===== config.mk =====
export PLATFORM = asap7
export DESIGN_NAME = dsp_frame_sequencer
export DESIGN_NICKNAME = d
export VERILOG_FILES = /design/src/rtl/dsp_frame_sequencer.sv
export SDC_FILE = /design/constraint.sdc
export NUM_CORES = 1
export LEC_CHECK = 0
export ABC_AREA = 1
export BUFFER_PORTS_ARGS = -buffer_cell BUFx2_ASAP7_75t_R
export CAP_MARGIN = 20
export CORE_MARGIN = 1.2
export CORE_UTILIZATION = 35
export CORNER = TC
export DETAILED_ROUTE_END_ITERATION = 6
export SYNTH_ARGS = -nofsm -noshare
export SYNTH_HDL_FRONTEND = slang
export SYNTH_SLANG_ARGS = --single-unit
export TNS_END_PERCENT = 50

===== constraint.sdc =====
# times in ps, capacitances in fF
create_clock -name Clk_Fast -period 599 [get_ports Clk_Fast]
set_clock_uncertainty 15 [all_clocks]
set_input_delay 29.95 -clock Clk_Fast [delete_from_list [all_inputs] [get_ports Clk_Fast]]
set_output_delay 29.95 -clock Clk_Fast [all_outputs]
set_load 5 [all_outputs]

===== src/rtl/dsp_frame_sequencer.sv =====
// dsp_frame_sequencer: runs one shared DSP engine over left then right channel of each frame,
// with a per-channel watchdog that passes the input through if the engine stalls.
module dsp_frame_sequencer #(
    parameter int WIDTH   = 16,
    parameter int TIMEOUT = 64
) (
    input  logic             Clk_Fast,
    input  logic             Rst,
    input  logic             Frame_Valid,
    input  logic [WIDTH-1:0] Left_In,
    input  logic [WIDTH-1:0] Right_In,
    input  logic             Bypass,
    output logic             Eng_Req,
    output logic             Eng_Chan,
    output logic [WIDTH-1:0] Eng_Data,
    input  logic             Eng_Done,
    input  logic [WIDTH-1:0] Eng_Result,
    output logic [WIDTH-1:0] Left_Out,
    output logic [WIDTH-1:0] Right_Out,
    output logic             Valid_Out,
    output logic             Busy,
    output logic             Timeout_Err,
    output logic [7:0]       Overrun_Count
);
    localparam int CW = $clog2(TIMEOUT + 1);

    typedef enum logic [1:0] {IDLE, L_WAIT, R_WAIT, DONE} state_t;

    state_t state, nxt;
    logic [WIDTH-1:0] cap_l, cap_r, res_l, res_r, nres_l, nres_r;
    logic [CW-1:0] wd;
    logic waiting, expired;

    assign waiting = state == L_WAIT || state == R_WAIT;
    // Eng_Done in the final watchdog cycle still counts as a real completion
    assign expired = waiting && !Eng_Done && wd == CW'(TIMEOUT - 1);

    always_comb begin
        nxt    = state;
        nres_l = res_l;
        nres_r = res_r;
        case (state)
            IDLE: if (Frame_Valid) begin
                nxt = Bypass ? DONE : L_WAIT;
                if (Bypass) begin
                    nres_l = Left_In;
                    nres_r = Right_In;
                end
            end
            L_WAIT: if (Eng_Done || expired) begin
                nres_l = Eng_Done ? Eng_Result : cap_l;
                nxt    = R_WAIT;
            end
            R_WAIT: if (Eng_Done || expired) begin
                nres_r = Eng_Done ? Eng_Result : cap_r;
                nxt    = DONE;
            end
            default: nxt = IDLE;
        endcase
    end

    always_ff @(posedge Clk_Fast or posedge Rst) begin
        if (Rst) begin
            state         <= IDLE;
            cap_l         <= '0;
            cap_r         <= '0;
            res_l         <= '0;
            res_r         <= '0;
            wd            <= '0;
            Left_Out      <= '0;
            Right_Out     <= '0;
            Overrun_Count <= '0;
        end else begin
            state <= nxt;
            res_l <= nres_l;
            res_r <= nres_r;
            wd    <= (waiting && nxt == state) ? wd + 1'b1 : '0;
            if (state == IDLE && Frame_Valid) begin
                cap_l <= Left_In;
                cap_r <= Right_In;
            end
            if (nxt == DONE && state != DONE) begin
                Left_Out  <= nres_l;
                Right_Out <= nres_r;
            end
            if (state != IDLE && Frame_Valid && Overrun_Count != 8'hFF)
                Overrun_Count <= Overrun_Count + 8'd1;
        end
    end

    assign Eng_Req     = waiting;
    assign Eng_Chan    = state == R_WAIT;
    assign Eng_Data    = Eng_Chan ? cap_r : cap_l;
    assign Valid_Out   = state == DONE;
    assign Busy        = state != IDLE;
    assign Timeout_Err = expired;
endmodule


### After elaboration in Yosys (flattened, before gate mapping)

Index checks and enable logic that the tools add are counted.
W data, S select, Z words.

| word-level totals | value |
|---|---|
| flip-flop bits (word level) | 113 |
| output and inout port bits | 61 |

| cells by class | value |
|---|---|
| add/sub/neg operators | 2 |
| equal/unequal tests | 8 |
| multiplexer cells | 17 |
| reduce and logical (&&, ||, !) cells | 12 |

Operators by type and width:

| operator | count |
|---|---|
| $mux W16 | 9 |
| $pmux W16 S2 | 2 |
| $add A8 B1 Y8 const B | 1 |
| $mux W2 | 4 |
| $ne A8 B8 Y1 const B | 1 |
| $add A7 B1 Y7 const B | 1 |
| $eq A7 B6 Y1 const B | 1 |
| $logic_and A1 B1 Y1 | 7 |
| $mux W7 | 1 |
| $eq A2 B2 Y1 const B | 3 |
| $pmux W2 S3 | 1 |
| $eq A2 B1 Y1 const B | 1 |
| $eq A2 B2 Y1 | 1 |
| $logic_not A2 Y1 | 1 |
| $logic_or A1 B1 Y1 | 2 |
| $ne A2 B2 Y1 const B | 1 |
| $reduce_bool A2 Y1 | 1 |
| $logic_not A1 Y1 | 1 |

### Longest topological paths before layout

Gate-level depths: netlist of run 1.

| logic depth | value |
|---|---|
| depth after elaboration | 10 |
| depth in mapped cells | 10 |
| depth with buffers taken out | 9 |

### Least setup slack after synthesis of run 1

Ideal clock, no wire load.

| timing | value |
|---|---|
| kind | register -> register |
| start | register state[1] |
| end | register Left_Out[10] |
| arrival time | 279.8 ps |
| data required time | 561.7 ps |
| path slack | 281.9 ps |
| stages on the path, launching flop included | 11 |
| path buffers | 2 |
| path through | DFFASRHQNx1 INVx2 NAND2x2 AOI21x1 AOI21x1 AO21x1 BUFx6f INVx3 BUFx6f OAI21x1 NAND2x1 |

| between the ends | value |
|---|---|
| longest elaborated chain between the ends | 9 |
| elaborated cells on any way between the ends | 16 |
| those cells by class | eq/ne (4); mux (6); reduce/logical (6) |

Ends and longest elaborated chain:

| what | RTL line | source |
|---|---|---|
| start, declared | 29 | `state_t state, nxt;` |
| start signal, assigned | 74 | `state <= nxt;` |
| $eq A2 B1 Y1 / $eq A2 B2 Y1 (equally long branches) | 34, 42 |  |
| $logic_or A1 B1 Y1 | 34 | `assign waiting = state == L_WAIT \|\| state == R_WAIT;` |
| $logic_and A1 B1 Y1 (2 in a row) | 36 | `assign expired = waiting && !Eng_Done && wd == CW'(TIMEOUT - 1);` |
| $logic_or A1 B1 Y1 | 50, 54 |  |
| $mux W2, on equally long branches | 54, 50 |  |
| $pmux W2 S3 | 42 | `case (state)` |
| $eq A2 B2 Y1 | 82 | `if (nxt == DONE && state != DONE) begin` |
| $logic_and A1 B1 Y1 | 82 |  |
| end signal, assigned | 83 | `Left_Out <= nres_l;` |
| end, declared | 18 | `output logic [WIDTH-1:0] Left_Out,` |

Parallel ways exist; a longest one is shown, timed or not.
A chain may end at the register's enable or synchronous reset.

### Worst setup path after layout of run 1

| timing | value |
|---|---|
| start | register state[1] |
| end | output port Timeout_Err |

| between the ends | value |
|---|---|
| longest elaborated chain between the ends | 4 |
| elaborated cells on any way between the ends | 5 |
| those cells by class | eq/ne (2); reduce/logical (3) |

Ends and longest elaborated chain:

| what | RTL line | source |
|---|---|---|
| $eq A2 B1 Y1 / $eq A2 B2 Y1 (equally long branches) | 34 |  |
| $logic_or A1 B1 Y1 * | 34 |  |
| $logic_and A1 B1 Y1 * (2 in a row) | 36 |  |
| end, declared | 22 | `output logic Timeout_Err,` |

Mark *: on every way between the ends. The rest lies on a longest branch, timed or not.

==> summary.txt, run 1 <==
status: finished, final reports clean
Yosys reg bits: 98
final instance area: 105.3 sq um
H-tree levels: 3
total routed wirelength: 1.984 mm
CTS Buf Count: 9
Cell Rows: 56
Post-DP Area: 95.94 sq um
synth top area cells: DFFASRHQNx1, OAI21x1, AO21x1
setup violators final: 0
post-synth cell types: 26
critical path fanouts, max: 18
total setup buffers inserted after CTS: 0
Commonest cells post-synth: DFFASRHQNx1, OAI21x1, AO21x1, INVx1, NAND2x1
Setup TNS Final: 0 ps
share of layout cells above drive strength 1: 32.48%
most frequently used flop master after synthesis: DFFASRHQNx1
Starting Density: 35.92%
Skew-Pair Late Insertion Delay: 67 ps
Tmin final: 471.2 ps
Clock Power Share: 10.4%
root buffer cell: BUFx4
Post-synth ARST share: 100.0%
vias in the first global route: 5,774
Setup CP Type: flop to output pin
DR iter-0 viols: 72
largest net degree at the start of global routing: 80
via count: 6,402
die area: 317.7 sq um
post-synthesis sequential area ratio: 44.61%
reg-to-reg startpoint: state[1]
R2R cell count: 9
DRC viols: 0
startpoint types: flop
clk buf depth: 2
WL per Instance: 1.968 um
Total GRT Usage: 7.545%
layout net count: 944
Reg area: 37.15 sq um
period utilization: 78.66%
Synth Area per Inst: 0.1393 sq um
r2r setup slk: 129 ps
DIE WIDTH: 17.83 um
first-pass GRT wire length: 3.070 mm
MaxCap Viol Count: 0
vias per std cell: 6.351
cell area after synthesis: 83.28 sq um
Worst setup startpoint: state[1]
power per cell area: 11,050 nW/um^2
count leader, synth: DFFASRHQNx1
Fillers: 1,294
max_slew headroom: 32.19%
Final Wtd Congestion: 0.5482
CTS tree: done
DPL Wire Length: 1.460 mm
Slew Limit Fails: 0
num ports: 114
clk sink count: 98
clock slew at reported path FFs: 31 ps
cell count after synthesis: 598
number of port buffers: 113
Layout area overhead: 26.40%
internal power: 0.0006121 W
maximum operating frequency: 2.122 GHz
P_sw: 0.0005511 W
Worst EP required: 554 ps
switch share: 47.37%
Antenna diodes: 0
Slew @ Worst Pin: 217.0 ps
post-layout util: 45.40%
Leakage: 68.61 nW
arrival time of the worst setup path: 426 ps
total core area: 231.9 sq um
DRT antenna net count: 0
critical path endpoint: Timeout_Err
grt ovf: 0
Yosys top cell by area: DFFASRHQNx1
final hold slack: 3.377 ps
Crit. End Element: output pin
Hold Crit Class: primary input to flop
RSZ-0062 raised after global routing: false
die height: 17.83 um
combinational share of power: 57.6%
Flop pwr share: 32.0%
post-synth top area share: 44.61%
1st-pass router iterations: 3
Max VDD drop: 2.699 mV
Yosys warning count: 1
final hold vios: 0
multi-input logic area: 39.31 sq um
Worst R2R End: Left_Out[5]
critical path: stages, from the launching register on:
cell and delay, ps:
DFFASRHQNx1 67, INVx2 34, NAND2x2 61, AOI21x1 35, NAND2x1 100, INVx1 22, BUFx2 34
layer usage:
metal  wire [um]  vias to the layer above  GRT usage [%]
M2           861                     3566          19.13
M7             0                        -              0
M3           896                      332          13.92
M1             -                     2433              -
M4           151                       71          1.778
M6             0                        0              0
M5            74                        0          2.345
worst min path at each step:
stage / start / end / slack (ps) / cells after the start
2_1_floorplan: Left_In[13] / cap_l[13] / 23 / 1
3_3_place_gp: Left_In[4] / cap_l[4] / 41 / 2
3_5_place_dp: Left_In[4] / cap_l[4] / 42 / 2
4_1_cts: Right_In[5] / cap_r[5] / 0.06 / 4
5_1_grt: Left_In[3] / cap_l[3] / 0.09 / 4
6_report: Left_In[3] / cap_l[3] / 3 / 4
cell usage in the layout (no fill, tap or decap):
master         n
AND2x2         9
AND3x1        23
AO21x1        78
AO22x1         1
AOI211x1       1
AOI21x1       39
BUFx10         3
BUFx2        215
BUFx3          5
BUFx4          9
BUFx6f         1
DFFASRHQNx1   98
INVx1         65
INVx2          2
INVx3          3
INVx4          2
INVx6          1
NAND2x1       63
NAND2x2        2
NAND3x1        1
NOR2x1        46
NOR3x1         1
OA21x2        17
OAI21x1       90
OR2x2         16
OR3x1          1
TIEHIx1       98
XNOR2x2        1
XOR2x2         5
cell families after synthesis:
group	synth area share, %
and+or+nand+nor	17.33
buffers and inverters	8.141
AOI/OAI and AO/OA	28.71
other	0.05252
xor gates and xnor gates	1.155
DFF	44.61
final cells by class:
cell class	instances	area share [%]
clock inverter	4	0.3463
inverter	69	2.950
clock buffer	12	1.454
tie	98	4.072
tap	112	3.102
multi-input combinational	394	37.34
timing repair buffer	221	15.44
sequential	98	35.29
through the flow:
step	setup WS [ps]	power, W	std cells
after floorplan	281.9	0.0009270	695
after global placement	137.2	0.001022	890
after detailed placement	130.4	0.001024	890
after CTS	122.5	0.001171	1004
after global routing	104.0	0.001211	1008
final	127.8	0.001163	1008
power groups by stage:
stage	Sequential, W	Combinational [W]	Clock (W)
floorplan	0.000368	0.000559	0
global placement	0.000379	0.000643	0
detailed placement	0.000378	0.000646	0
CTS	0.000372	0.000676	0.000123
global route	0.000378	0.000704	0.000129
finish	0.000372	0.000670	0.000121
repair_timing:
item,in CTS,in global routing
endpoints found under the hold margin,98,4
hold buffers,98,4
resized for setup,0,0
state kept, by name, indices dropped and copies added, names as in the netlist:
signal,count
res_l,16
res_r,1
wd,7
cap_r,16
Overrun_Count,8
Left_Out,16
Right_Out,16
state,2
cap_l,16
(Power assumes the default switching activity.)
==> inputs of run 2 (changes only) <==
==> constraint.sdc (replaced) <==
# times in ps, capacitances in fF
create_clock -name Clk_Fast -period 406 [get_ports Clk_Fast]
set_clock_uncertainty 15 [all_clocks]
set_input_delay 20.3 -clock Clk_Fast [delete_from_list [all_inputs] [get_ports Clk_Fast]]
set_output_delay 20.3 -clock Clk_Fast [all_outputs]
set_load 5 [all_outputs]
==> summary.txt, run 2 (synthesis results as in run 1) <==
power per cell area: 16,050 nW/um^2 (was 11,050 nW/um^2)
cell total after placement: 903 (was 890)
clk buf depth: 2 (unchanged)
clk sink count: 98 (unchanged)
Skew-Pair Late Insertion Delay: 68 ps (was 67 ps)
num ports: 114 (unchanged)
root buffer cell: BUFx4 (unchanged)
Hold Crit Class: primary input to flop (unchanged)
DRT antenna net count: 0 (unchanged)
die height: 17.83 um (unchanged)
die area: 317.7 sq um (unchanged)
Crit. End Element: output pin (unchanged)
reg-to-reg startpoint: state[1] (unchanged)
MaxCap Viol Count: 0 (unchanged)
post-layout util: 46.90% (was 45.40%)
share of layout cells above drive strength 1: 35.84% (was 32.48%)
1st-pass router iterations: 4 (was 3)
most common cell after layout, fill and taps aside: BUFx2 (unchanged)
worst path cell trace: INVx1, NAND2x1, AOI21x1, NAND2x1, BUFx3, INVx1, BUFx2 (was INVx2, NAND2x2, AOI21x1, NAND2x1, INVx1, BUFx2)
WL per Instance: 1.929 um (was 1.968 um)
DRC viols: 0 (unchanged)
DIE WIDTH: 17.83 um (unchanged)
critical path fanouts, max: 16 (was 18)
Min-Delay Path Depth: 6 (was 4)
number of port buffers: 113 (unchanged)
total core area: 231.9 sq um (unchanged)
CTS-repair resized insts: 0 (unchanged)
Endpoint, Worst Hold: Right_Out[11] (was cap_l[3])
r2r setup slk: 34 ps (was 129 ps)
first-pass GRT wire length: 3.234 mm (was 3.070 mm)
Setup TNS Final: 0 ps (unchanged)
Tmin final: 378.8 ps
DR iter-0 viols: 112 (was 72)
period utilization: 93.30%
startpoint types: flop (unchanged)
Starting Density: 35.92% (unchanged)
max_slew headroom: 63.23% (was 32.19%)
total setup buffers inserted after CTS: 0 (unchanged)
Slew @ Worst Pin: 117.7 ps (was 217.0 ps)
Final Wtd Congestion: 0.5426 (was 0.5482)
final hold vios: 0 (unchanged)
H-tree levels: 3 (unchanged)
CTS Buf Count: 9 (unchanged)
vias per std cell: 6.271 (was 6.351)
RSZ-0062 raised after global routing: false (unchanged)
Final Non-Filler Cells: 1,055 (was 1,008)
grt ovf: 0 (unchanged)
DPL Wire Length: 1.481 mm (was 1.460 mm)
Worst path max stage delay: 86 ps (was 100 ps)
Total GRT Usage: 7.907% (was 7.545%)
total routed wirelength: 2.035 mm (was 1.984 mm)
clock slew at reported path FFs: 29 ps (was 31 ps)
Layout area overhead: 30.58% (was 26.40%)
vias in the first global route: 6,129 (was 5,774)
Max VDD drop: 3.966 mV (was 2.699 mV)
R2R cell count: 8 (was 9)
Worst R2R End: Right_Out[7] (was Left_Out[5])
Hold Path Origin: Right_In[11] (was Left_In[3])
Leakage: 72.47 nW (was 68.61 nW)
status: finished, final reports clean (unchanged)
cts hold-fix bufs: 134 (was 98)
CTS tree: done (unchanged)
arrival time of the worst setup path: 344 ps (was 426 ps)
Cell Rows: 56 (unchanged)
Setup CP Type: flop to output pin (unchanged)
commonest non-fill, non-tap cells in the layout: BUFx2, DFFASRHQNx1, TIEHIx1, OAI21x1, AO21x1 (unchanged)
total power: 0.001745 W (was 0.001163 W)
via count: 6,616 (was 6,402)
final hold slack: 1.769 ps (was 3.377 ps)
largest net degree at the start of global routing: 59 (was 80)
Slew Limit Fails: 0 (unchanged)
Antenna diodes: 0 (unchanged)
setup violators final: 0 (unchanged)
Worst EP required: 371 ps (was 554 ps)
Fillers: 1,249 (was 1,294)
layout net count: 991 (was 944)
Slowest-stage cell, CP: DFFASRHQNx1 (was NAND2x1)
maximum operating frequency: 2.640 GHz
==> run 2: cell type report <==
type                            count  area [sq um]  area share, %
Multi-Input combinational cell    394         39.31          36.14
Tap cell                          112         3.266          3.003
Tie cell                           98         4.287          3.942
Clock inverter                      4        0.3062         0.2815
Inverter                           69         3.106          2.856
Sequential cell                    98         37.15          34.16
Clock buffer                       12         1.341          1.233
Timing Repair Buffer              268         19.99          18.38
==> run 2: critical path, delay by kind of cell, from the launching register on <==
kind	cells	cell delay (ps)
compound gates	1	30
flops	1	86
simple gates	2	48
buf+inv	4	109
==> run 2: stage by stage <==
step                worst slack (ps)  area (sq um)
floorplan                      88.93         87.52
global placement               58.61         97.19
detailed placement             52.94         97.19
CTS                            25.45         108.6
global route                   9.374         108.8
finish                         27.19         108.8
==> run 2: layer usage <==
layer / wire length [um] / track usage, %
M4: 173 / 2.302
M2: 849 / 19.67
M3: 943 / 14.70
M7: 0 / 0
M5: 69 / 2.269
M6: 0 / 0
==> run 2: report_power, final <==
part	leakage [nW]	internal (W)	switching, W
combinational	54.3	0.000420	0.000615
sequential	16.2	0.000441	0.000106
clock	1.95	0.0000632	0.0000992
total	72.5	0.000925	0.000821
==> run 2: worst max path at each step <==
stage / startpoint / end / slack, ps / depth (start not counted)
floorplan: state[1] / Left_Out[10] / 89 / 10
global placement: state[0] / Left_Out[13] / 59 / 9
detailed placement: state[0] / Left_Out[13] / 53 / 9
CTS: state[0] / Timeout_Err / 25 / 7
global route: state[0] / Timeout_Err / 9 / 7
finish: state[0] / Timeout_Err / 27 / 7
==> inputs of run 3 (changes only) <==
--- a/config.mk
+++ b/config.mk
@@ -11,6 +11,8 @@
 export CORE_MARGIN = 1.2
 export CORE_UTILIZATION = 35
 export CORNER = TC
+export CTS_CLUSTER_DIAMETER = 8
+export CTS_CLUSTER_SIZE = 16
 export DETAILED_ROUTE_END_ITERATION = 6
 export SYNTH_ARGS = -nofsm -noshare
 export SYNTH_HDL_FRONTEND = slang
==> constraint.sdc (replaced) <==
# times in ps, capacitances in fF
create_clock -name Clk_Fast -period 340 [get_ports Clk_Fast]
set_clock_uncertainty 15 [all_clocks]
set_input_delay 17 -clock Clk_Fast [delete_from_list [all_inputs] [get_ports Clk_Fast]]
set_output_delay 17 -clock Clk_Fast [all_outputs]
set_load 5 [all_outputs]
==> summary.txt, run 3 (synthesis results as in run 1) <==
switch share: 46.34% (was 47.01%)
maximum operating frequency: 3.062 GHz
MaxCap Viol Count: 0 (unchanged)
Reg area: 37.15 sq um (unchanged)
Leakage: 77.44 nW (was 72.47 nW)
Setup TNS Final: 0 ps (unchanged)
r2r setup slk: 17 ps (was 34 ps)
Hold Path Origin: Right_In[13] (was Right_In[11])
DRT antenna net count: 0 (unchanged)
reg-to-reg startpoint: state[0] (was state[1])
multi-input logic area: 39.37 sq um (was 39.31 sq um)
Worst setup startpoint: state[0] (unchanged)
Tmin final: 326.6 ps
num ports: 114 (unchanged)
total core area: 231.9 sq um (unchanged)
H-tree levels: 3 (unchanged)
final hold vios: 0 (unchanged)
DR iter-0 viols: 92 (was 112)
layout net count: 1,013 (was 991)
Worst EP required: 308 ps (was 371 ps)
max_slew headroom: 35.73% (was 63.23%)
first-pass GRT wire length: 3.180 mm (was 3.234 mm)
power per cell area: 19,310 nW/um^2 (was 16,050 nW/um^2)
Worst R2R End: Right_Out[13] (was Right_Out[7])
1st-pass router iterations: 4 (unchanged)
number of port buffers: 113 (unchanged)
vias in the first global route: 6,187 (was 6,129)
CTS tree: done (unchanged)
R2R cell count: 11 (was 8)
WL per Instance: 1.876 um (was 1.929 um)
Post-DP Area: 98.50 sq um (was 97.19 sq um)
status: finished, final reports clean (unchanged)
DRC viols: 0 (unchanged)
total routed wirelength: 2.020 mm (was 2.035 mm)
Total GRT Usage: 7.782% (was 7.907%)
Clock Power Share: 9.4% (was 9.3%)
DIE WIDTH: 17.83 um (unchanged)
Skew-Pair Late Insertion Delay: 68 ps (about the same)
vias per std cell: 6.196 (was 6.271)
Final Wtd Congestion: 0.5511 (was 0.5426)
internal power: 0.001155 W (was 0.0009247 W)
Fillers: 1,329 (was 1,249)
Slew @ Worst Pin: 205.7 ps (was 117.7 ps)
period utilization: 96.05%
Max VDD drop: 5.344 mV (was 3.966 mV)
Layout area overhead: 33.82% (was 30.58%)
most common cell after layout, fill and taps aside: BUFx2 (unchanged)
Hold Crit Class: primary input to flop (unchanged)
final instance area: 111.5 sq um (was 108.8 sq um)
RSZ-0062 raised after global routing: false (unchanged)
Setup CP Type: flop to output pin (unchanged)
share of layout cells above drive strength 1: 37.41% (was 35.84%)
setup violators final: 0 (unchanged)
clock slew at reported path FFs: 30 ps (was 29 ps)
Flop pwr share: 30.3% (was 31.3%)
combinational share of power: 60.3% (was 59.3%)
commonest non-fill, non-tap cells in the layout: BUFx2, DFFASRHQNx1, TIEHIx1, OAI21x1, AO21x1 (unchanged)
startpoint types: flop (unchanged)
grt ovf: 0 (unchanged)
Antenna diodes: 0 (unchanged)
Crit. End Element: output pin (unchanged)
largest net degree at the start of global routing: 99 (was 59)
clk sink count: 98 (unchanged)
Slew Limit Fails: 0 (unchanged)
critical path endpoint: Eng_Data[15] (was Timeout_Err)
CTS Buf Count: 9 (unchanged)
P_sw: 0.0009973 W (was 0.0008205 W)
Starting Density: 35.92% (unchanged)
arrival time of the worst setup path: 295 ps (was 344 ps)
Cell Rows: 56 (unchanged)
die area: 317.7 sq um (unchanged)
critical path fanouts, max: 21 (was 16)
via count: 6,673 (was 6,616)
DPL Wire Length: 1.469 mm (was 1.481 mm)
clk buf depth: 2 (unchanged)
die height: 17.83 um (unchanged)
root buffer cell: BUFx4 (unchanged)
[run 3: final cells by class]
cell class / count / share of cell area (%)
inverter: 69 / 2.786
timing repair buffer: 290 / 20.21
tap: 112 / 2.930
tie: 98 / 3.846
clock inverter: 5 / 0.3794
sequential: 98 / 33.33
clock buffer: 11 / 1.190
multi-input combinational: 394 / 35.32
[run 3: worst min-delay path by stage]
stage                endpoint  slack, ps  cells past startpoint
finish              cap_r[13]          3                      5
global route        cap_r[11]        0.7                      5
CTS                  cap_r[0]       0.08                      5
detailed placement   cap_r[0]         29                      2
floorplan           cap_l[13]         10                      1
global placement     cap_r[9]         29                      2
[run 3: power by group through the flow]
stage / Clock (W) / Sequential (W) / Combinational, W
2_1_floorplan: 0 / 0.000648 / 0.000985
3_3_place_gp: 0 / 0.000665 / 0.00119
3_5_place_dp: 0 / 0.000664 / 0.00119
4_1_cts: 0.000205 / 0.000652 / 0.00130
5_1_grt: 0.000213 / 0.000662 / 0.00136
6_report: 0.000202 / 0.000652 / 0.00130
[run 3: what timing repair did]
| item | CTS | global route |
|---|---|---|
| hold buffers | 145 | 1 |
| setup buffers | 5 | 0 |
| endpoints found under the hold margin | 178 | 1 |
| gates resized for setup | 0 | 2 |
| pin swaps | 1 | 0 |
| endpoints found under the setup margin | 2 | 2 |
[run 3: critical path, cell delays in order, from the launching register on]
cell and delay, ps:
DFFASRHQNx1 73, BUFx3 29, NAND2x2 15, INVx1 14, BUFx10 30, NOR2x1 14
AO21x1 18, BUFx2 28
[run 3: layer usage]
| layer | wire [um] | vias up | track usage [%] |
|---|---|---|---|
| M7 | 0 | - | 0 |
| M6 | 0 | 0 | 0 |
| M5 | 75 | 0 | 2.509 |
| M4 | 187 | 70 | 2.107 |
| M3 | 928 | 364 | 14.59 |
| M2 | 828 | 3668 | 19.10 |
| M1 | - | 2571 | - |
[run 3: metrics by stage]
stage                     power, W  util, %  worst slack, ps  cells  hold slack (ps)
after floorplan           0.001633        -            22.93    695            9.899
after global placement    0.001851    42.48            25.95    910            28.97
after detailed placement  0.001856    42.48            23.20    910            28.65
after CTS                 0.002158    47.98            9.503   1076          0.08157
after global routing      0.002235    48.06           0.9124   1077           0.6716
final                     0.002152    48.06            13.44   1077            2.857
